## config.mk

```make
export PLATFORM = asap7
export DESIGN_NAME = store_buffer_unit
export DESIGN_NICKNAME = d
export VERILOG_FILES = /design/src/rtl/store_buffer_unit_pkg.sv /design/src/rtl/store_buffer_unit_fwd_select.sv /design/src/rtl/store_buffer_unit.sv
export SDC_FILE = /design/constraint.sdc
export NUM_CORES = 1
export LEC_CHECK = 0
export BUFFER_PORTS_ARGS = -buffer_cell BUFx3_ASAP7_75t_R
export CORE_MARGIN = 0.75
export CORE_UTILIZATION = 54
export CORNER = WC
export DETAILED_ROUTE_END_ITERATION = 16
export PLACE_DENSITY = 0.84
export SLEW_MARGIN = 30
export SYNTH_ARGS = -nofsm -noshare
export SYNTH_HDL_FRONTEND = slang
export SYNTH_HIERARCHICAL = 1
export SYNTH_MINIMUM_KEEP_SIZE = 0
export SYNTH_SLANG_ARGS = --single-unit
```

## constraint.sdc

```tcl
# times in ps, capacitances in fF
create_clock -name clk -period 1521 [get_ports clk]
set_input_delay 152.1 -clock clk [delete_from_list [all_inputs] [get_ports clk]]
set_output_delay 152.1 -clock clk [all_outputs]
set_load 5 [all_outputs]
```

## src/rtl/store_buffer_unit_pkg.sv

```systemverilog
// Shared constants and types for the store buffer: default geometry and drain FSM encoding.
package store_buffer_unit_pkg;
  localparam int DEF_SB_ADDR_SIZE = 2;
  localparam int DEF_ADDR_WIDTH   = 32;
  localparam int DEF_DATA_WIDTH   = 32;

  typedef enum logic {
    SB_IDLE  = 1'b0,
    SB_WRITE = 1'b1
  } sb_state_e;
endpackage

```

## src/rtl/store_buffer_unit_fwd_select.sv

```systemverilog
// Store-to-load forwarding: youngest valid entry whose address equals the load address wins.
module store_fwd_select
  import store_buffer_unit_pkg::*;
#(
  parameter int SB_ADDR_SIZE = DEF_SB_ADDR_SIZE,
  parameter int ADDR_WIDTH   = DEF_ADDR_WIDTH,
  parameter int DATA_WIDTH   = DEF_DATA_WIDTH
) (
  input  logic [SB_ADDR_SIZE:0]                                  head,
  input  logic [SB_ADDR_SIZE:0]                                  tail,
  input  logic [(1 << SB_ADDR_SIZE)-1:0][ADDR_WIDTH-1:0]         ent_addr,
  input  logic [(1 << SB_ADDR_SIZE)-1:0][DATA_WIDTH-1:0]         ent_data,
  input  logic [ADDR_WIDTH-1:0]                                  ld_addr,
  output logic                                                   ld_hit,
  output logic [DATA_WIDTH-1:0]                                  ld_data
);
  localparam int DEPTH = 1 << SB_ADDR_SIZE;
  localparam int PW    = SB_ADDR_SIZE + 1;

  logic [PW-1:0]    count_s;
  logic [DEPTH-1:0] match_s;
  logic [DATA_WIDTH-1:0] data_s;

  assign count_s = tail - head;

  // Walk oldest to youngest so a later (younger) match overrides an earlier one.
  always_comb begin
    match_s = {DEPTH{1'b0}};
    data_s  = {DATA_WIDTH{1'b0}};
    for (int i = 0; i < DEPTH; i++) begin
      match_s[i] = (PW'(i) < count_s) &&
                   (ent_addr[head[SB_ADDR_SIZE-1:0] + SB_ADDR_SIZE'(i)] == ld_addr);
      data_s     = match_s[i] ? ent_data[head[SB_ADDR_SIZE-1:0] + SB_ADDR_SIZE'(i)] : data_s;
    end
  end

  assign ld_hit  = |match_s;
  assign ld_data = data_s;
endmodule

```

## src/rtl/store_buffer_unit.sv

```systemverilog
// EX-stage store buffer: speculative enqueue, WB-driven commit, flush of uncommitted
// entries, in-order drain to data memory and store-to-load forwarding.
module store_buffer_unit
  import store_buffer_unit_pkg::*;
#(
  parameter int SB_ADDR_SIZE = DEF_SB_ADDR_SIZE,
  parameter int ADDR_WIDTH   = DEF_ADDR_WIDTH,
  parameter int DATA_WIDTH   = DEF_DATA_WIDTH
) (
  input  logic                  clk,
  input  logic                  reset,
  input  logic                  st_valid,
  input  logic [ADDR_WIDTH-1:0] st_addr,
  input  logic [DATA_WIDTH-1:0] st_data,
  input  logic                  commit_st,
  input  logic                  flush,
  input  logic [ADDR_WIDTH-1:0] ld_addr,
  output logic                  ld_hit,
  output logic [DATA_WIDTH-1:0] ld_data,
  output logic                  sb_full,
  output logic                  sb_empty,
  output logic                  mem_wr_en,
  output logic [ADDR_WIDTH-1:0] mem_wr_addr,
  output logic [DATA_WIDTH-1:0] mem_wr_data,
  input  logic                  mem_wr_ack,
  output logic                  overflow_err,
  output logic                  commit_err
);
  localparam int DEPTH = 1 << SB_ADDR_SIZE;
  localparam int PW    = SB_ADDR_SIZE + 1;

  logic [PW-1:0] head_r, cmt_r, tail_r;
  logic [PW-1:0] used_s, cmt_next_s, head_next_s;
  logic          full_s, enq_s, cmt_ok_s;
  sb_state_e     state_r;

  logic [DEPTH-1:0][ADDR_WIDTH-1:0] ent_addr_r;
  logic [DEPTH-1:0][DATA_WIDTH-1:0] ent_data_r;

  assign used_s      = tail_r - head_r;
  assign full_s      = (used_s == PW'(DEPTH));
  assign sb_full     = full_s;
  assign sb_empty    = (tail_r == head_r);
  assign enq_s       = st_valid && !full_s && !flush;
  // A store accepted in the same cycle is committable even when cmt has caught up with tail.
  assign cmt_ok_s    = commit_st && ((cmt_r != tail_r) || enq_s);
  assign cmt_next_s  = cmt_r + {{SB_ADDR_SIZE{1'b0}}, cmt_ok_s};
  assign head_next_s = head_r + {{SB_ADDR_SIZE{1'b0}}, 1'b1};

  // Commit/tail pointers and sticky error flags.
  always_ff @(posedge clk or negedge reset) begin
    if (!reset) begin
      cmt_r        <= {PW{1'b0}};
      tail_r       <= {PW{1'b0}};
      overflow_err <= 1'b0;
      commit_err   <= 1'b0;
    end else begin
      cmt_r <= cmt_next_s;
      if (flush) begin
        tail_r <= cmt_next_s;
      end else if (enq_s) begin
        tail_r <= tail_r + {{SB_ADDR_SIZE{1'b0}}, 1'b1};
      end
      if (st_valid && full_s) begin
        overflow_err <= 1'b1;
      end
      if (commit_st && !cmt_ok_s) begin
        commit_err <= 1'b1;
      end
    end
  end

  // Entry storage, written at the tail slot on accept.
  always_ff @(posedge clk or negedge reset) begin
    if (!reset) begin
      ent_addr_r <= {(DEPTH*ADDR_WIDTH){1'b0}};
      ent_data_r <= {(DEPTH*DATA_WIDTH){1'b0}};
    end else if (enq_s) begin
      ent_addr_r[tail_r[SB_ADDR_SIZE-1:0]] <= st_addr;
      ent_data_r[tail_r[SB_ADDR_SIZE-1:0]] <= st_data;
    end
  end

  // Drain FSM: presents committed entries at head until acknowledged.
  always_ff @(posedge clk or negedge reset) begin
    if (!reset) begin
      state_r     <= SB_IDLE;
      head_r      <= {PW{1'b0}};
      mem_wr_en   <= 1'b0;
      mem_wr_addr <= {ADDR_WIDTH{1'b0}};
      mem_wr_data <= {DATA_WIDTH{1'b0}};
    end else begin
      case (state_r)
        SB_IDLE: begin
          if (head_r != cmt_r) begin
            state_r     <= SB_WRITE;
            mem_wr_en   <= 1'b1;
            mem_wr_addr <= ent_addr_r[head_r[SB_ADDR_SIZE-1:0]];
            mem_wr_data <= ent_data_r[head_r[SB_ADDR_SIZE-1:0]];
          end
        end
        SB_WRITE: begin
          if (mem_wr_ack) begin
            head_r <= head_next_s;
            // Compare against the registered cmt: the next entry must already be in storage.
            if (head_next_s != cmt_r) begin
              mem_wr_addr <= ent_addr_r[head_next_s[SB_ADDR_SIZE-1:0]];
              mem_wr_data <= ent_data_r[head_next_s[SB_ADDR_SIZE-1:0]];
            end else begin
              state_r   <= SB_IDLE;
              mem_wr_en <= 1'b0;
            end
          end
        end
        default: begin
          state_r   <= SB_IDLE;
          mem_wr_en <= 1'b0;
        end
      endcase
    end
  end

  store_fwd_select #(
    .SB_ADDR_SIZE (SB_ADDR_SIZE),
    .ADDR_WIDTH   (ADDR_WIDTH),
    .DATA_WIDTH   (DATA_WIDTH)
  ) u_fwd (
    .head     (head_r),
    .tail     (tail_r),
    .ent_addr (ent_addr_r),
    .ent_data (ent_data_r),
    .ld_addr  (ld_addr),
    .ld_hit   (ld_hit),
    .ld_data  (ld_data)
  );
endmodule

```

## asap7_excerpts/config.mk

```make
# Excerpt of asap7/config.mk
# The design's config.mk overrides what is set with ?=.
export DONT_USE_CELLS          = *x1p*_ASAP7* *xp*_ASAP7*
export DONT_USE_CELLS          += SDF* ICG*
export PLACE_DENSITY ?= 0.60
export MIN_ROUTING_LAYER       ?= M2
export MIN_CLK_ROUTING_LAYER   ?= M4
export MAX_ROUTING_LAYER       ?= M7
```

## asap7_excerpts/tech.lef

```lef
# Excerpt of asap7/lef/asap7_tech_1x_201209.lef
LAYER M2
  TYPE ROUTING ;
  DIRECTION HORIZONTAL ;
  WIDTH 0.018 ;
  PITCH 0.045 0.036 ;
END M2
LAYER M3
  TYPE ROUTING ;
  DIRECTION VERTICAL ;
  PITCH 0.036 ;
  WIDTH 0.018 ;
END M3
LAYER M4
  TYPE ROUTING ;
  DIRECTION HORIZONTAL ;
  PITCH 0.048 ;
  WIDTH 0.024 ;
END M4
LAYER M5
  TYPE ROUTING ;
  DIRECTION VERTICAL ;
  PITCH 0.048 ;
  WIDTH 0.024 ;
END M5
LAYER M6
  TYPE ROUTING ;
  DIRECTION HORIZONTAL ;
  PITCH 0.064 ;
  WIDTH 0.032 ;
END M6
LAYER M7
  TYPE ROUTING ;
  DIRECTION VERTICAL ;
  PITCH 0.064 ;
  WIDTH 0.032 ;
  TYPE ROUTING ;
  DIRECTION VERTICAL ;
END M7
# Excerpt of asap7/lef/asap7sc7p5t_28_R_1x_220121a.lef
SITE asap7sc7p5t
  CLASS CORE ;
  SIZE 0.054 BY 0.270 ;
END asap7sc7p5t
```

## asap7_excerpts/setRC.tcl

```tcl
# Excerpt of asap7/setRC.tcl
# kohm/um and fF/um, for estimates until the routed wires are extracted.
set_layer_rc -layer M2 -resistance 4.62311E-02 -capacitance 1.84542E-01
set_layer_rc -layer M3 -resistance 3.63251E-02 -capacitance 1.53955E-01
set_layer_rc -layer M4 -resistance 2.03083E-02 -capacitance 1.89434E-01
set_layer_rc -layer M5 -resistance 1.93005E-02 -capacitance 1.71593E-01
set_layer_rc -layer M6 -resistance 1.18619E-02 -capacitance 1.76146E-01
set_layer_rc -layer M7 -resistance 1.25311E-02 -capacitance 1.47030E-01
set_wire_rc -signal -resistance 3.23151E-02 -capacitance 1.73323E-01
set_wire_rc -clock -resistance 5.13971E-02 -capacitance 1.44549E-01
```

## asap7_excerpts/cells.lib

```liberty
/* Excerpt of the cell library that the flow read, with its values unchanged. Cells: for some kinds
   of gate, the type with the most total area after synthesis (run 1). Some cells of the worst setup
   path after synthesis (run 1) are included. Delay tables are given for some arcs of that path, cut
   to the rows and columns near its slews and loads. Of an arc's conditions, only those that set its
   delay on the path are kept. All files have the units and conditions of the first. Other cells,
   attributes and tables are omitted. */
/* asap7/lib/NLDM/asap7sc7p5t_AO_RVT_SS_nldm_211120.lib.gz */
library (asap7sc7p5t_AO_RVT_SS_nldm_211120) {
  delay_model : table_lookup;
  capacitive_load_unit (1,ff);
  leakage_power_unit : "1pW";
  time_unit : "1ps";
  voltage_unit : "1V";
  input_threshold_pct_fall : 50;
  input_threshold_pct_rise : 50;
  nom_temperature : 100;
  nom_voltage : 0.63;
  output_threshold_pct_fall : 50;
  output_threshold_pct_rise : 50;
  slew_lower_threshold_pct_fall : 10;
  slew_lower_threshold_pct_rise : 10;
  slew_upper_threshold_pct_fall : 90;
  slew_upper_threshold_pct_rise : 90;
  operating_conditions (PVT_0P63V_100C) {
    process : 1;
    temperature : 100;
    voltage : 0.63;
  }
  lu_table_template (delay_template_7x7_x1) {
    variable_1 : input_net_transition;
    variable_2 : total_output_net_capacitance;
  }
  cell (AO21x1_ASAP7_75t_R) {
    area : 0.08748;
    leakage_power () {
      value : 1595.57;
    }
    pin (Y) {
      direction : output;
      function : "(A1 * A2) + (B)";
      max_capacitance : 46.08;
    }
    pin (A1) {
      direction : input;
      capacitance : 0.514506;
      rise_capacitance : 0.514506;
      fall_capacitance : 0.50706;
    }
    pin (A2) {
      direction : input;
      capacitance : 0.528252;
      rise_capacitance : 0.528014;
      fall_capacitance : 0.528252;
    }
    pin (B) {
      direction : input;
      capacitance : 0.529141;
      rise_capacitance : 0.525341;
      fall_capacitance : 0.529141;
    }
  }
  cell (AOI211x1_ASAP7_75t_R) {
    area : 0.17496;
    pin (Y) {
      direction : output;
      function : "(!A1 * !B * !C) + (!A2 * !B * !C)";
      max_capacitance : 46.08;
      timing () {
        related_pin : "C";
        timing_sense : negative_unate;
        timing_type : combinational;
        when : "(!A1 * A2 * !B)";
        cell_rise (delay_template_7x7_x1) {
          index_1 ("20, 40");
          index_2 ("0.72, 1.44");
          values ( \
            "22.0572, 29.173", \
            "27.0546, 34.8074" \
          );
        }
      }
    }
    pin (A1) {
      direction : input;
      capacitance : 0.760731;
      rise_capacitance : 0.758134;
      fall_capacitance : 0.760731;
    }
    pin (A2) {
      direction : input;
      capacitance : 0.842862;
      rise_capacitance : 0.833361;
      fall_capacitance : 0.842862;
    }
    pin (B) {
      direction : input;
      capacitance : 0.820116;
      rise_capacitance : 0.811382;
      fall_capacitance : 0.820116;
    }
    pin (C) {
      direction : input;
      capacitance : 0.904409;
      rise_capacitance : 0.904409;
      fall_capacitance : 0.901558;
    }
  }
}
/* asap7/lib/NLDM/asap7sc7p5t_INVBUF_RVT_SS_nldm_220122.lib.gz */
library (asap7sc7p5t_INVBUF_RVT_SS_nldm_211120) {
  cell (INVx1_ASAP7_75t_R) {
    area : 0.04374;
    leakage_power () {
      value : 707.158;
    }
    pin (Y) {
      direction : output;
      function : "!A";
      max_capacitance : 46.08;
    }
    pin (A) {
      direction : input;
      capacitance : 0.578766;
      rise_capacitance : 0.578766;
      fall_capacitance : 0.578112;
    }
  }
}
/* asap7/lib/NLDM/asap7sc7p5t_OA_RVT_SS_nldm_211120.lib.gz */
library (asap7sc7p5t_OA_RVT_SS_nldm_211120) {
  cell (OA211x2_ASAP7_75t_R) {
    area : 0.11664;
    leakage_power () {
      value : 2244.72;
    }
    pin (Y) {
      direction : output;
      function : "(A1 * B * C) + (A2 * B * C)";
      max_capacitance : 92.16;
    }
    pin (A1) {
      direction : input;
      capacitance : 0.452518;
      rise_capacitance : 0.450054;
      fall_capacitance : 0.452518;
    }
    pin (A2) {
      direction : input;
      capacitance : 0.481403;
      rise_capacitance : 0.481403;
      fall_capacitance : 0.480953;
    }
    pin (B) {
      direction : input;
      capacitance : 0.364942;
      rise_capacitance : 0.364942;
      fall_capacitance : 0.359935;
    }
    pin (C) {
      direction : input;
      capacitance : 0.375156;
      rise_capacitance : 0.375156;
      fall_capacitance : 0.368269;
    }
  }
}
/* asap7/lib/NLDM/asap7sc7p5t_SEQ_RVT_SS_nldm_220123.lib */
library (asap7sc7p5t_SEQ_RVT_SS_nldm_220123) {
  lu_table_template (delay_template_7x7) {
    variable_1 : input_net_transition;
    variable_2 : total_output_net_capacitance;
  }
  cell (DFFASRHQNx1_ASAP7_75t_R) {
    area : 0.37908;
    leakage_power () {
      value : 4004.39;
    }
    pin (QN) {
      direction : output;
      function : "IQN";
      max_capacitance : 46.08;
      timing () {
        related_pin : "CLK";
        timing_sense : non_unate;
        timing_type : rising_edge;
        cell_rise (delay_template_7x7) {
          index_1 ("5, 10");
          index_2 ("0.72, 1.44, 2.88");
          values ( \
            "75.4111, 83.5419, 97.0244", \
            "77.2531, 85.3986, 98.8772" \
          );
        }
      }
    }
    pin (CLK) {
      direction : input;
      capacitance : 0.433982;
      rise_capacitance : 0.433982;
      fall_capacitance : 0.433396;
    }
    pin (D) {
      direction : input;
      capacitance : 0.527811;
      rise_capacitance : 0.527811;
      fall_capacitance : 0.521693;
    }
    pin (RESETN) {
      direction : input;
      capacitance : 0.704025;
      rise_capacitance : 0.704025;
      fall_capacitance : 0.701066;
    }
    pin (SETN) {
      direction : input;
      capacitance : 1.02641;
      rise_capacitance : 1.02641;
      fall_capacitance : 1.0259;
    }
    ff (IQN,IQNN) {
      clear : "!SETN";
      clocked_on : "CLK";
      next_state : "!D";
      preset : "!RESETN";
    }
  }
}
/* asap7/lib/NLDM/asap7sc7p5t_SIMPLE_RVT_SS_nldm_211120.lib.gz */
library (asap7sc7p5t_SIMPLE_RVT_SS_nldm_211120) {
  lu_table_template (delay_template_7x7_x1) {
    variable_1 : input_net_transition;
    variable_2 : total_output_net_capacitance;
  }
  cell (FAx1_ASAP7_75t_R) {
    area : 0.20412;
    pin (CON) {
      direction : output;
      function : "(!A * !B) + (!A * !CI) + (!B * !CI)";
      max_capacitance : 46.08;
      timing () {
        related_pin : "CI";
        timing_sense : negative_unate;
        timing_type : combinational;
        when : "(!A * B)";
        cell_rise (delay_template_7x7_x1) {
          index_1 ("20, 40");
          index_2 ("0.72, 1.44");
          values ( \
            "32.0129, 41.5366", \
            "38.159, 47.5405" \
          );
        }
      }
    }
    pin (SN) {
      direction : output;
      function : "(A * B * !CI) + (A * !B * CI) + (!A * B * CI) + (!A * !B * !CI)";
      max_capacitance : 46.08;
    }
    pin (A) {
      direction : input;
      capacitance : 1.68142;
      rise_capacitance : 1.68142;
      fall_capacitance : 1.67812;
    }
    pin (B) {
      direction : input;
      capacitance : 1.83977;
      rise_capacitance : 1.83875;
      fall_capacitance : 1.83977;
    }
    pin (CI) {
      direction : input;
      capacitance : 1.3961;
      rise_capacitance : 1.3915;
      fall_capacitance : 1.3961;
    }
  }
  cell (NAND2x1_ASAP7_75t_R) {
    area : 0.08748;
    leakage_power () {
      value : 1019.9;
    }
    pin (Y) {
      direction : output;
      function : "(!A) + (!B)";
      max_capacitance : 46.08;
    }
    pin (A) {
      direction : input;
      capacitance : 0.924899;
      rise_capacitance : 0.924899;
      fall_capacitance : 0.89242;
    }
    pin (B) {
      direction : input;
      capacitance : 0.924444;
      rise_capacitance : 0.924352;
      fall_capacitance : 0.924444;
    }
  }
  cell (NOR2x1_ASAP7_75t_R) {
    area : 0.08748;
    pin (Y) {
      direction : output;
      function : "(!A * !B)";
      max_capacitance : 46.08;
      timing () {
        related_pin : "A";
        timing_sense : negative_unate;
        timing_type : combinational;
        cell_fall (delay_template_7x7_x1) {
          index_1 ("20, 40, 80");
          index_2 ("0.72, 1.44");
          values ( \
            "17.4058, 21.118", \
            "23.6587, 28.3449", \
            "32.5823, 38.8807" \
          );
        }
      }
    }
    pin (A) {
      direction : input;
      capacitance : 0.940205;
      rise_capacitance : 0.913092;
      fall_capacitance : 0.940205;
    }
    pin (B) {
      direction : input;
      capacitance : 0.955654;
      rise_capacitance : 0.955654;
      fall_capacitance : 0.953931;
    }
  }
  cell (XNOR2x2_ASAP7_75t_R) {
    area : 0.16038;
    pin (Y) {
      direction : output;
      function : "(A * B) + (!A * !B)";
      max_capacitance : 92.16;
      timing () {
        related_pin : "A";
        timing_sense : negative_unate;
        timing_type : combinational;
        when : "!B";
        cell_fall (delay_template_7x7_x1) {
          index_1 ("40, 80");
          index_2 ("1.44, 2.88, 5.76");
          values ( \
            "62.1239, 67.681, 76.6786", \
            "70.9354, 76.5282, 85.5282" \
          );
        }
      }
    }
    pin (A) {
      direction : input;
      capacitance : 0.902191;
      rise_capacitance : 0.901377;
      fall_capacitance : 0.902191;
    }
    pin (B) {
      direction : input;
      capacitance : 0.858791;
      rise_capacitance : 0.858791;
      fall_capacitance : 0.773648;
    }
  }
}
```

* Word-level counts from Yosys, hierarchy flattened *
Index checks and enable logic that the tools add are counted.

cells by class
  $add $sub $neg = 7
  bitwise gates (word level) = 1
  mux-type cells = 46
  magnitude comparators = 11
  equality and inequality tests = 13
  reduce and logical (&&, ||, !) cells = 19

operators with widths
  operator                                                     count
  2-to-1 mux 32 bit                                            21
  binary-select mux 32 bit (select 2 bit)                      10
  bitwise mux 128 bit                                          2
  equality test 32 bit                                         4
  one-hot mux 32 bit (2 select lines)                          2
  demux 32 bit (select 2 bit)                                  1
  less-than comparator 2 x 3 -> 1 bit (second input constant)  6
  logical AND 1 bit                                            10
  inequality test 3 bit                                        3
  adder 3 x 1 -> 3 bit (second input constant)                 2
  less-than comparator 1 x 3 -> 1 bit (first input constant)   2
  less-than comparator 2 x 3 -> 1 bit (first input constant)   2
  2-to-1 mux 1 bit                                             6
  2-to-1 mux 3 bit                                             2
  inequality test 2 bit (second input constant)                3
  AND reduction 3 bit                                          2
  adder 2 bit (second input constant)                          2
  one-hot mux 1 bit (2 select lines)                           2
  OR reduction 4 bit                                           1
  adder 3 x 1 -> 3 bit                                         1
  equality test 3 bit                                          1
  equality test 3 bit (second input constant)                  1
  zero test 1 bit                                              3
  subtractor 3 bit                                             1
  7 further kinds                                              7

word-level totals
  bits of input ports = 102
  register bits after elaboration = 333
  logic and storage cells = 114

* Depth between registers and ports, before layout *
Gate-level depths: netlist (run 1).

  depth in word-level cells = 9
  mapped depth = 23
  depth with buffers taken out = 13

* Cells and area by module *
Netlist (run 1), hierarchy kept.

modules (own cells, without submodules)
  module             instances  area each (um^2)  cells each
  store_buffer_unit  1          273.973           2042
  store_fwd_select   1          168.355           1772

* Worst setup path before layout (run 1) *
Ideal clock, no wire load.

  kind = reg-to-output
  from = reg head_r[0]
  to = out ld_data[30]
  buffers on the path = 11
  arrival = 1075.0 ps
  slack = 293.9 ps
  stages on the path, launching flop included = 24
  cell sequence = DFFASRHQNx1 > BUFx4f > INVx1 > BUFx2 > BUFx2 > INVx1 > BUFx2 > BUFx2 > BUFx2 > BUFx2 > BUFx2 > BUFx2 > NOR2x1 > FAx1 > XNOR2x2 > XNOR2x2 > AO32x1 > OR5x1 > BUFx3 > BUFx3 > OR3x1 > AOI211x1 > OA21x2 > OA21x2

on the way
  cells in the longest elaborated chain, start to end = 8
  elaborated cells on any way between the ends = 36

RTL lines
  what                                                                                    RTL line                                                                source
  start: declaration                                                                      store_buffer_unit.sv:32                                                 logic [PW-1:0] head_r, cmt_r, tail_r;
  start signal: assignment                                                                store_buffer_unit.sv:88                                                 head_r <= {PW{1'b0}};
  start signal: assignment                                                                store_buffer_unit.sv:104                                                head_r <= head_next_s;
  adder 2 x 1 -> 2 bit / binary-select mux 32 bit (select 2 bit) (equally long branches)  store_buffer_unit_fwd_select.sv:32, store_buffer_unit_fwd_select.sv:33
  binary-select mux 32 bit (select 2 bit) / 2-to-1 mux 32 bit (equally long branches)     store_buffer_unit_fwd_select.sv:32                                      (ent_addr[head[SB_ADDR_SIZE-1:0] + SB_ADDR_SIZE'(i)] == ld_addr);
  2-to-1 mux 32 bit (not written as such) / equality test 32 bit (equally long branches)  store_buffer_unit_fwd_select.sv:32
  equality test 32 bit / logical AND 1 bit (equally long branches)                        store_buffer_unit_fwd_select.sv:32, store_buffer_unit_fwd_select.sv:31
  logical AND 1 bit / 2-to-1 mux 32 bit (equally long branches)                           store_buffer_unit_fwd_select.sv:31, store_buffer_unit_fwd_select.sv:33
  2-to-1 mux 32 bit (2 in a row)                                                          store_buffer_unit_fwd_select.sv:33                                      data_s = match_s[i] ? ent_data[head[SB_ADDR_SIZE-1:0] + SB_ADDR_SIZE'(i)] : data_s;
  2-to-1 mux 32 bit *                                                                     store_buffer_unit_fwd_select.sv:33
  end: declaration                                                                        store_buffer_unit.sv:19                                                 output logic [DATA_WIDTH-1:0] ld_data,

Every way passes the cells marked *; elsewhere a longest branch is shown, timed or not. The select of a mux whose other input is x is not followed.

* Final worst setup path (run 1) *
  from = reg head_r[0]
  to = out ld_data[3]

Same word-level chain as after synthesis.

* The excerpt's cells in the synthesized netlist (run 1) *
instances and area
  cell                           count  total area (um^2)
  DFFASRHQNx1                    333    126.234
  NAND2x1                        534    46.714
  AO21x1                         496    43.390
  OA211x2                        345    40.241
  INVx1                          502    21.957
  NOR2x1                         219    19.158
  XNOR2x2                        44     7.057
  AOI211x1                       34     5.949
  FAx1                           1      0.204
  types not in the excerpt (32)  1306   131.424
  all cells                      3814   442.328

* Worst setup path after synthesis (run 1), arc by arc *
Ideal clock, no wire load.

start of the path
  kind = reg-to-output
  launch clock arrival = 0.0 ps

arc by arc
  cell         pins       edge in and out  input slew (ps)  load capacitance (fF)  arc delay (ps)
  DFFASRHQNx1  CLK -> QN  rise -> rise     0.0              0.95                   76.1
  BUFx4f       A -> Y     rise -> rise     33.6             6.31                   39.5
  INVx1        A -> Y     rise -> fall     28.6             2.07                   23.3
  BUFx2        A -> Y     fall -> fall     26.8             3.82                   42.6
  BUFx2        A -> Y     fall -> fall     26.4             5.65                   47.4
  INVx1        A -> Y     fall -> rise     35.0             3.55                   39.3
  BUFx2        A -> Y     rise -> rise     57.0             3.96                   50.0
  BUFx2        A -> Y     rise -> rise     34.9             4.86                   46.9
  BUFx2        A -> Y     rise -> rise     40.3             5.08                   49.5
  BUFx2        A -> Y     rise -> rise     41.9             4.77                   48.8
  BUFx2        A -> Y     rise -> rise     39.8             5.14                   49.5
  BUFx2        A -> Y     rise -> rise     42.3             4.29                   47.3
  NOR2x1       A -> Y     rise -> fall     36.6             1.40                   26.8
  FAx1         CI -> CON  fall -> rise     26.8             0.90                   36.5
  XNOR2x2      A -> Y     rise -> fall     60.2             0.77                   64.0
  XNOR2x2      B -> Y     fall -> fall     15.7             2.89                   48.0
  AO32x1       A2 -> Y    fall -> fall     26.2             0.47                   45.4
  OR5x1        E -> Y     fall -> fall     16.3             0.59                   71.7
  BUFx3        A -> Y     fall -> fall     24.7             3.41                   36.1
  BUFx3        A -> Y     fall -> fall     19.1             6.13                   39.5
  OR3x1        A -> Y     fall -> fall     27.6             0.90                   46.7
  AOI211x1     C -> Y     fall -> rise     20.8             0.54                   20.5
  OA21x2       A2 -> Y    rise -> rise     28.2             0.51                   33.3
  OA21x2       A1 -> Y    rise -> rise     13.4             5.00                   46.2

end of the path
  arrival = 1075.0 ps
  data required time = 1368.9 ps
  slack = 293.9 ps

==> results of run 1 <==
## through the flow
stage | hold slack (ps) | util, %
2_1_floorplan | 77.56 | -
3_3_place_gp | 80.95 | 56.74
3_5_place_dp | 81.94 | 57.09
4_1_cts | 11.04 | 58.11
5_1_grt | 6.174 | 59.49
6_report | 5.911 | 59.49
## state kept, by name, summed over array words and instances (netlist names)
| register | cells |
|---|---|
| overflow_err | 1 |
| head_r | 3 |
| state_r | 1 |
| cmt_r | 3 |
| commit_err | 1 |
| tail_r | 3 |
| ent_addr_r | 128 |
| mem_wr_data | 32 |
| mem_wr_en | 1 |
| mem_wr_addr | 32 |
| ent_data_r | 128 |
## power breakdown
group / internal (µW) / switching [µW]
Combinational: 794 / 769
Sequential: 362 / 92.2
Clock: 82.7 / 73.9
## how the worst min path moves through the flow
stage | startpoint | to | cells after the start
2_1_floorplan | commit_err | commit_err | 1
6_report | reset | mem_wr_data[10] | 1
5_1_grt | reset | mem_wr_data[14] | 1
3_3_place_gp | commit_err | commit_err | 1
3_5_place_dp | commit_err | commit_err | 1
4_1_cts | reset | mem_wr_data[11] | 1
## critical path, cell delays in order (launching register included)
cell and delay, ps:
DFFASRHQNx1 175, INVx4 99, INVx4 113, BUFx5 99
BUFx5 95, AO21x1 51, XNOR2x2 58, OR4x1 57
OR4x1 62, NOR2x1 36, BUFx5 48, BUFx16f 35
BUFx16f 45, AO21x1 36, OA21x2 32, BUFx3 35
## cell families after synthesis
group | after synthesis | synth area share, %
compound gates | 1438 | 34.31
simple gates | 1121 | 22.74
buf+inv | 839 | 11.41
flops | 333 | 28.54
xor+xnor | 81 | 2.947
fa+ha+maj | 1 | 0.04615
other cells | 1 | 0.009889
## layout by cell type, fill, tap and decap left out, types with 3 or more instances in the layout
cell type,count
NAND2x1,534
INVx1,500
AO21x1,496
OA21x2,384
OA211x2,345
DFFASRHQNx1,333
TIEHIx1,333
NOR2x1,219
BUFx3,211
AND2x2,171
OR3x1,75
AO221x1,64
BUFx16f,46
XNOR2x2,44
AND3x1,40
OAI21x1,35
AOI21x1,35
XOR2x2,34
AOI211x1,34
AO21x2,29
OR4x1,24
BUFx5,24
AND4x1,23
NOR3x1,18
BUFx2,17
BUFx6f,16
AND5x1,8
OR5x1,7
BUFx8,7
BUFx10,7
BUFx12f,6
BUFx4f,5
OA33x2,4
INVx4,3
XNOR2x1,3
AO22x1,3
AO32x1,3
## layout make-up
| cell class | instances | share of cell area [%] |
|---|---|---|
| sequential | 333 | 26.20 |
| timing repair buffer | 312 | 7.718 |
| tie | 333 | 3.024 |
| inverter | 504 | 4.625 |
| tap | 263 | 1.592 |
| clock inverter | 5 | 0.1453 |
| clock buffer | 29 | 1.568 |
| multi-input combinational | 2641 | 55.13 |
## routing by layer
layer  vias up  track usage (%)
M3        2552            28.42
M5           8            2.897
M2       19108            31.00
M6           0                0
M4         235            3.510
M1       13182                -
M7           -                0
==> impl_metrics.yaml, run 1 <==
drt:
  dr.pass1.iters: 7
  via_count: 35085
  highest_layer: "M6"
  wl_m4_mm: 1.508
  route.detailed.drc: 0
  wl_per_cell_um: 2.388
  viasPerCell: 7.938
  wl_m2_mm: 3.389
  dr_wl_m3_mm: 5.300
  drt_iter0_markers: 1151
  routed_wl_mm: 10.56
  antenna_left: 0
sta:
  period_share_pct: 94.44
  worst_slew_pin_slew_ps: 218.4
  finalClockSkew_ps: 12.38
  period_needed_ps: 1436
  maxSlewHeadroom_pct: 31.74
  rsz0062_at_grt: "no"
  finalSetupTns_ps: 0
  setup_ws_ps: 84.55
  max_freq_ghz: 0.6962
  setup_viol: 0
  slew_viol_final: 0
  final_hold_viol_count: 0
worst_setup_path:
  r2r_end: "mem_wr_data[14]"
  path_class: "register to primary output"
  r2r-start: "head_r[0]"
  required_ps: 1369
  rrSetupSlack_ps: 680
  crit_arrival_ps: 1284
  cp-start-kind: "register"
  r2r_cells: 10
  startpoint: "head_r[0]"
  crit_fanout: 66
  crit_path_end_kind: "primary output"
  crit_end: "ld_data[3]"
clock_tree:
  h-tree-depth: 1
  clockRootBuffer: "BUFx8"
  cts_buffers: 21
  clkSlewWorstSetupHoldPaths_ps: 25
  cts_resized: 0
  cts_setup_buffers: 0
  cts_sinks: 333
  postCtsHoldBufs: 0
  clk_latency_ps: 138
  cts_tree: "built"
  clockBufferDepth: 3
synth:
  yosysTopAreaCellShare_pct: 28.54
  synthArstFlopShare_pct: 100.0
  yosysMostFrequentCell: "NAND2x1"
  synth_top_area_cell: "DFFASRHQNx1"
  synth_cell_types: 41
  avgSynthCellArea_um2: 0.1160
  seq_area_frac_synth_pct: 28.54
  ys_ff_latch: 333
  syn-cell-area_um2: 442.3
  synth.area.top_cells: "DFFASRHQNx1, NAND2x1, AO21x1, OA211x2, OA21x2"
  yosysWarnings: 33
  synth_flop_cell: "DFFASRHQNx1"
  netlist_instances: 3814
  yosys-top-cells-count: "NAND2x1, INVx1, AO21x1"
die:
  core_um2: 809.8
  die_w_um: 30.12
  start_util_pct: 54.62
  io_pins: 204
  rows: 105
  die_h_um: 30.12
  fp.dieArea_um2: 907.2
job:
  maxCapViolCount: 0
outcome:
  status: "complete, no violations"
placed_design:
  dp_hpwl_mm: 7.565
  portBuffers: 203
  place_area_um2: 462.3
  post-place-cells: 4346
  dpl_worst_slack_ps: 265.9
  gp_congestion: 0.6359
global_routing:
  gr-total-overflow: 0
  grt_use_total_pct: 13.53
  grt_pass1_wl_mm: 15.90
  grt_pass1_vias: 30286
  grt_max_degree: 114
worst_hold_path:
  hold_path.class: "input pin to async pin"
finish:
  finalNonFillerCells: 4420
  drive_gt1_share_pct: 32.88
  regArea_um2: 126.2
  antennaDiodeCount: 0
  fillers: 4241
  multi_input_area_um2: 265.6
  area_growth_pct: 8.910
  postLayoutCellArea_um2: 481.7
  nets: 4249
pwr:
  ir_drop_v: 0.001714
  finalPower_uw: 2179
  p_leak_uw: 4.980
  power_density_mw_per_mm2: 4523
(Power assumes the default switching activity.)
==> inputs of run 2 (changes only) <==
--- a/config.mk
+++ b/config.mk
@@ -6,11 +6,14 @@
 export NUM_CORES = 1
 export LEC_CHECK = 0
 export BUFFER_PORTS_ARGS = -buffer_cell BUFx3_ASAP7_75t_R
+export CELL_PAD_IN_SITES_DETAIL_PLACEMENT = 0
+export CELL_PAD_IN_SITES_GLOBAL_PLACEMENT = 1
 export CORE_MARGIN = 0.75
-export CORE_UTILIZATION = 54
+export CORE_UTILIZATION = 44
 export CORNER = WC
+export CTS_CLUSTER_SIZE = 30
 export DETAILED_ROUTE_END_ITERATION = 16
-export PLACE_DENSITY = 0.84
+export PLACE_DENSITY = 0.89
 export SLEW_MARGIN = 30
 export SYNTH_ARGS = -nofsm -noshare
 export SYNTH_HDL_FRONTEND = slang
==> constraint.sdc (replaced) <==
# times in ps, capacitances in fF
create_clock -name clk -period 1250 [get_ports clk]
set_input_delay 125 -clock clk [delete_from_list [all_inputs] [get_ports clk]]
set_output_delay 125 -clock clk [all_outputs]
set_load 5 [all_outputs]
==> run 2 against run 1 <==
  * Register-to-register slack got worse by 330 ps
  * Critical path depth decreased by 1
  * Via count decreased by 1.0%
  * Wire length grew 4.6%
  * Flip-flop and latch count unchanged
  * Global-route usage down 2.0 points
  * Sequential share of layout area hardly changed
  * Combinational power rose by 20%
  * Clock-buffer cell count grew 6
  * Clock power increased by 33%
  * Largest cell class unchanged
==> impl_metrics.yaml, run 2 (same netlist as run 1, synthesis figures left out) <==
outcome:
  status: "complete, no violations"
pwr:
  p_comb_share_pct: 71.4
  pwr-share-clk_pct: 7.9
  seqPwrFrac_pct: 20.8
  power.internal_uw: 1514
  p_leak_uw: 4.935
  power_density_mw_per_mm2: 5505
  ir_drop_v: 0.002685
  sw_frac_of_total_pct: 42.78
  switchingPower_uw: 1136
global_routing:
  grt_use_total_pct: 11.58
  grt_pass1_vias: 30187
  grt_pass1_wl_mm: 16.51
  gr-total-overflow: 0
  grt_max_degree: 107
drt:
  routed_wl_mm: 11.04
  via_count: 34734
  wl_per_cell_um: 2.476
  antenna_left: 0
  dr.pass1.iters: 4
  drt_iter0_markers: 982
  viasPerCell: 7.790
  route.detailed.drc: 0
placed_design:
  gp_congestion: 0.6094
  portBuffers: 203
  dp_hpwl_mm: 7.891
  place_area_um2: 464.9
  dpl_worst_slack_ps: 210.8
clock_tree:
  h-tree-depth: 1
  clockBufferDepth: 3
  clkSlewWorstSetupHoldPaths_ps: 25
  postCtsHoldBufs: 1
  cts_sinks: 333
  cts_buffers: 22
  clk_latency_ps: 142
  clockRootBuffer: "BUFx8"
  cts_resized: 0
  cts_tree: "built"
  cts_setup_buffers: 0
die:
  core_mm2: 0.001001
  io_pins: 204
  die_w_um: 33.21
  rows: 117
  fp.dieArea_mm2: 0.001103
  start_util_pct: 44.17
  die_h_um: 33.21
sta:
  rsz0062_at_grt: "no"
  period_needed_ps: 1195
  finalClockSkew_ps: 14.74
  max_freq_ghz: 0.8365
  setup_ws_ps: 54.55
  maxSlewHeadroom_pct: 32.37
  final_hold_viol_count: 0
  finalSetupTns_ps: 0
  setup_viol: 0
  slew_viol_final: 0
  worst_slew_pin_slew_ps: 216.4
  period_share_pct: 95.64
finish:
  postLayoutCellArea_um2: 482.3
  layout_commonest_cell: "NAND2x1"
  drive_gt1_share_pct: 33.03
  utilization_pct: 48.16
  final_cell_mix: "NAND2x1, INVx1, AO21x1"
  antennaDiodeCount: 0
  nets: 4254
  reg_top3: "ent_addr_r x128, ent_data_r x128"
  area_growth_pct: 9.028
worst_setup_path:
  required_ps: 1125
  path_class: "register to primary output"
  crit_arrival_ps: 1070
  crit_path_end_kind: "primary output"
  cp-start-kind: "register"
  crit_fanout: 34
worst_hold_path:
  hold_path.class: "input pin to register"
job:
  maxCapViolCount: 0
[run 2: cell types whose count changed in the layout (fill, tap and decap cells not counted), sizes merged]
cell     delta
BUF        +10
CKINVDC     -1
[run 2: stage by stage]
stage	total power, µW	hold slack (ps)	std cells
after floorplan	2187	77.56	4146
final	2655	16.43	4459
after global placement	2374	82.18	4383
after detailed placement	2398	82.53	4391
after global routing	2754	7.150	4459
after CTS	2610	2.387	4431
[run 2: path summary, 6_finish.rpt]
path	startpoint	endpoint	slack, ps	depth (start not counted)
max	head_r[0]	ld_data[4]	55	14
min	st_addr[4]	ent_addr_r[4]	16	2
max reg2reg	head_r[1]	mem_wr_addr[7]	345	15
min reg2reg	commit_err	commit_err	82	1
max in group asynchronous	reset	ent_data_r[67]	906	8
min in group asynchronous	reset	mem_wr_data[28]	26	3
[run 2: cell type report]
cell class,count,area [µm²]
inverter,504,22.28
clock buffer,35,8.821
tie,333,14.57
timing repair buffer,316,35.87
tap,293,8.544
fill,5341,519.1
sequential,333,126.2
clock inverter,4,0.3937
multi-input combinational,2641,265.6
[run 2: critical path: stages (launching register included)]
cell,delay (ps)
DFFASRHQNx1,121
INVx4,64
INVx4,56
BUFx6f,57
BUFx2,57
OA211x2,65
AO21x1,36
XNOR2x2,40
OR4x1,63
OR5x1,70
NOR2x1,88
BUFx6f,77
AO21x1,38
OA21x2,32
BUFx3,35
[run 2: power by group through the flow]
stage               Clock [µW]  Sequential, µW  Combinational (µW)
detailed placement           0             555                1840
global route               219             560                1980
global placement             0             555                1820
CTS                        211             551                1850
finish                     209             551                1890
floorplan                    0             539                1650
[run 2: layer usage]
metal / wire, µm / GRT usage (%) / part of all wire [%] / vias up
M1: - / - / - / 13195
M2: 4054 / 27.16 / 37 / 19269
M3: 5495 / 24.15 / 50 / 2066
M4: 1146 / 2.625 / 10 / 204
M5: 345 / 2.320 / 3.1 / 0
M6: 0 / 0 / 0 / 0
M7: 0 / 0 / 0 / -
==> inputs of run 3 (changes only) <==
--- a/config.mk
+++ b/config.mk
@@ -7,12 +7,13 @@
 export LEC_CHECK = 0
 export BUFFER_PORTS_ARGS = -buffer_cell BUFx3_ASAP7_75t_R
 export CELL_PAD_IN_SITES_DETAIL_PLACEMENT = 0
-export CELL_PAD_IN_SITES_GLOBAL_PLACEMENT = 1
-export CORE_MARGIN = 0.75
-export CORE_UTILIZATION = 44
+export CELL_PAD_IN_SITES_GLOBAL_PLACEMENT = 2
+export CORE_MARGIN = 1.5
+export CORE_UTILIZATION = 36
 export CORNER = WC
 export CTS_CLUSTER_SIZE = 30
 export DETAILED_ROUTE_END_ITERATION = 16
+export GPL_TIMING_DRIVEN = 0
 export PLACE_DENSITY = 0.89
 export SLEW_MARGIN = 30
 export SYNTH_ARGS = -nofsm -noshare
==> run 3 against run 2 <==
  * Flip-flop and latch count unchanged
  * Worst hold slack got worse by 8.4 ps
  * Combinational power rose by 10%
  * Fmax is 0.75% lower
  * Largest power group unchanged
==> impl_metrics.yaml, run 3 (same netlist as run 1, synthesis figures left out) <==
outcome:
  status: "complete, no violations"
die:
  io_pins: 204
  die_w_um: 38.05
  fp.dieArea_mm2: 0.001448
  core_mm2: 0.001219
  rows: 129
  die_h_um: 38.05
  start_util_pct: 36.29
worst_setup_path:
  rrSetupSlack_ps: 636
  max_stage_delay_ps: 87
  crit_fanout: 28
  cpLargestDelayFamily: "buffers and inverters"
  crit_top_cell: "BUFx6f"
  cp-start-kind: "register"
  crit_path_end_kind: "primary output"
  cp_num_buf_inv: 11
  required_ps: 1125
  slowest_stage: "DFFASRHQNx1"
  crit_arrival_ps: 1079
  path_class: "register to primary output"
  path_cells: "BUFx6f > INVx3 > BUFx12f > INVx2 > BUFx6f > BUFx6f > BUFx12f > BUFx12f > NOR2x1 > FAx1 > XNOR2x2 > XNOR2x2 > OR4x1 > OR3x1 > OR4x1 > NOR2x1 > BUFx6f > BUFx3 > NAND2x1 > OA21x2 > BUFx3"
clock_tree:
  clk_latency_ps: 143
  cts_tree: "built"
  cts_buffers: 22
  clockBufferDepth: 3
  clkSlewWorstSetupHoldPaths_ps: 24
  cts_sinks: 333
  clockRootBuffer: "BUFx8"
  h-tree-depth: 1
sta:
  maxSlewHeadroom_pct: 47.03
  rsz0062_at_grt: "no"
  slew_viol_final: 0
  max_freq_ghz: 0.8302
  period_share_pct: 96.36
  period_needed_ps: 1204
  final_hold_viol_count: 0
  finalClockSkew_ps: 13.96
  setup_viol: 0
  worst_slew_pin_slew_ps: 169.5
drt:
  drt_iter0_markers: 924
  wl_per_cell_um: 3.539
  routed_wl_mm: 16.64
  antenna_left: 0
  via_count: 39339
  viasPerCell: 8.365
  route.detailed.drc: 0
  dr.pass1.iters: 6
job:
  maxCapViolCount: 0
global_routing:
  grt_use_total_pct: 13.25
  grt_pass1_wl_mm: 22.74
  grt_pass1_vias: 33723
  gr-total-overflow: 0
  grt_max_degree: 70
finish:
  area_growth_pct: 12.07
  nets: 4467
  postLayoutCellArea_um2: 495.7
  final_cell_mix: "NAND2x1, INVx1, AO21x1"
  drive_gt1_share_pct: 36.35
  fillers: 6600
  layout_commonest_cell: "NAND2x1"
  reg_top3: "ent_addr_r x128, ent_data_r x128"
  antennaDiodeCount: 0
pwr:
  power_density_mw_per_mm2: 5723
  p_leak_uw: 5.136
  ir_drop_v: 0.002036
  finalPower_uw: 2837
placed_design:
  dp_hpwl_mm: 12.68
  gp_congestion: 0.7061
  place_area_um2: 484.9
  portBuffers: 186
worst_hold_path:
  hold_path.class: "input pin to async pin"
[run 3: cell count changes in the layout (fill, tap and decap cells not counted), moves of 2 or more]
cell	change
INVx6	-2
INVx2	+3
BUFx16f	-24
INVx4	+2
BUFx3	+26
BUFx8	-2
BUFx6f	+22
BUFx2	+194
BUFx24	+5
BUFx4f	+12
BUFx5	-21
[run 3: worst paths after layout]
check / start / end / cells past startpoint
setup / recovery: head_r[0] / ld_data[5] / 21
hold / removal: reset / ent_data_r[84] / 2
setup reg to reg: head_r[0] / ent_data_r[85] / 9
hold reg to reg: commit_err / commit_err / 1
max in group asynchronous: reset / ent_addr_r[52] / 4
min in group clk: st_data[15] / ent_data_r[79] / 2
[run 3: worst register-to-register path: cells and delay by family, from the launching register on]
kind	cells	stage delay, ps
flip-flops	1	93
buffers and inverters	5	252
AND/OR/NAND/NOR	2	126
XOR/XNOR	1	56
AO/OA/AOI/OAI	1	49
[run 3: cell type report]
type	instances	area, µm²	share of cell area (%)
multi-input cells	2641	265.7	53.60
tie cells	333	14.57	2.938
plain buffers	332	29.50	5.950
clock inverters	7	0.6415	0.1294
clock buffers	33	8.471	1.709
well taps	323	9.419	1.900
flip-flops and latches	333	126.2	25.46
repair buffers	197	19.10	3.853
inverters	504	22.12	4.462
[run 3: through the flow]
step	util [%]	setup TNS [ps]	instances	hold slack (ps)	setup slack (ps)
final	40.67	0	4703	8.030	45.53
after CTS	40.67	0	4703	4.038	8.400
after global placement	39.59	-8444	4655	81.09	-267.8
after floorplan	-	0	4146	77.56	50.03
after global routing	40.67	0	4703	3.190	17.52
after detailed placement	39.78	-8586	4660	80.51	-272.3
[run 3: routing by layer]
metal | vias up | global-route usage (%) | routed length, µm
M7 | - | 0 | 0
M6 | 2 | 0 | 1
M5 | 6 | 3.254 | 694
M4 | 420 | 4.277 | 2066
M3 | 3211 | 27.95 | 8167
M2 | 22076 | 28.91 | 5714
M1 | 13624 | - | -
[run 3: report_power, final]
group | internal, µW | total [µW] | switching, µW | leakage (µW)
logic | 981 | 2080 | 1090 | 4.10
clock network | 113 | 210 | 97.0 | 0.191
registers | 441 | 548 | 106 | 0.845
[run 3: repair_timing]
item | in CTS | in global routing
hold buffers | 1 | 0
setup endpoints to repair | 33 | 32
resized for setup | 48 | 5
pin swaps | 3 | 3
gates cloned | 1 | 0
setup buffers | 3 | 1
endpoints found under the hold margin | 47 | 0
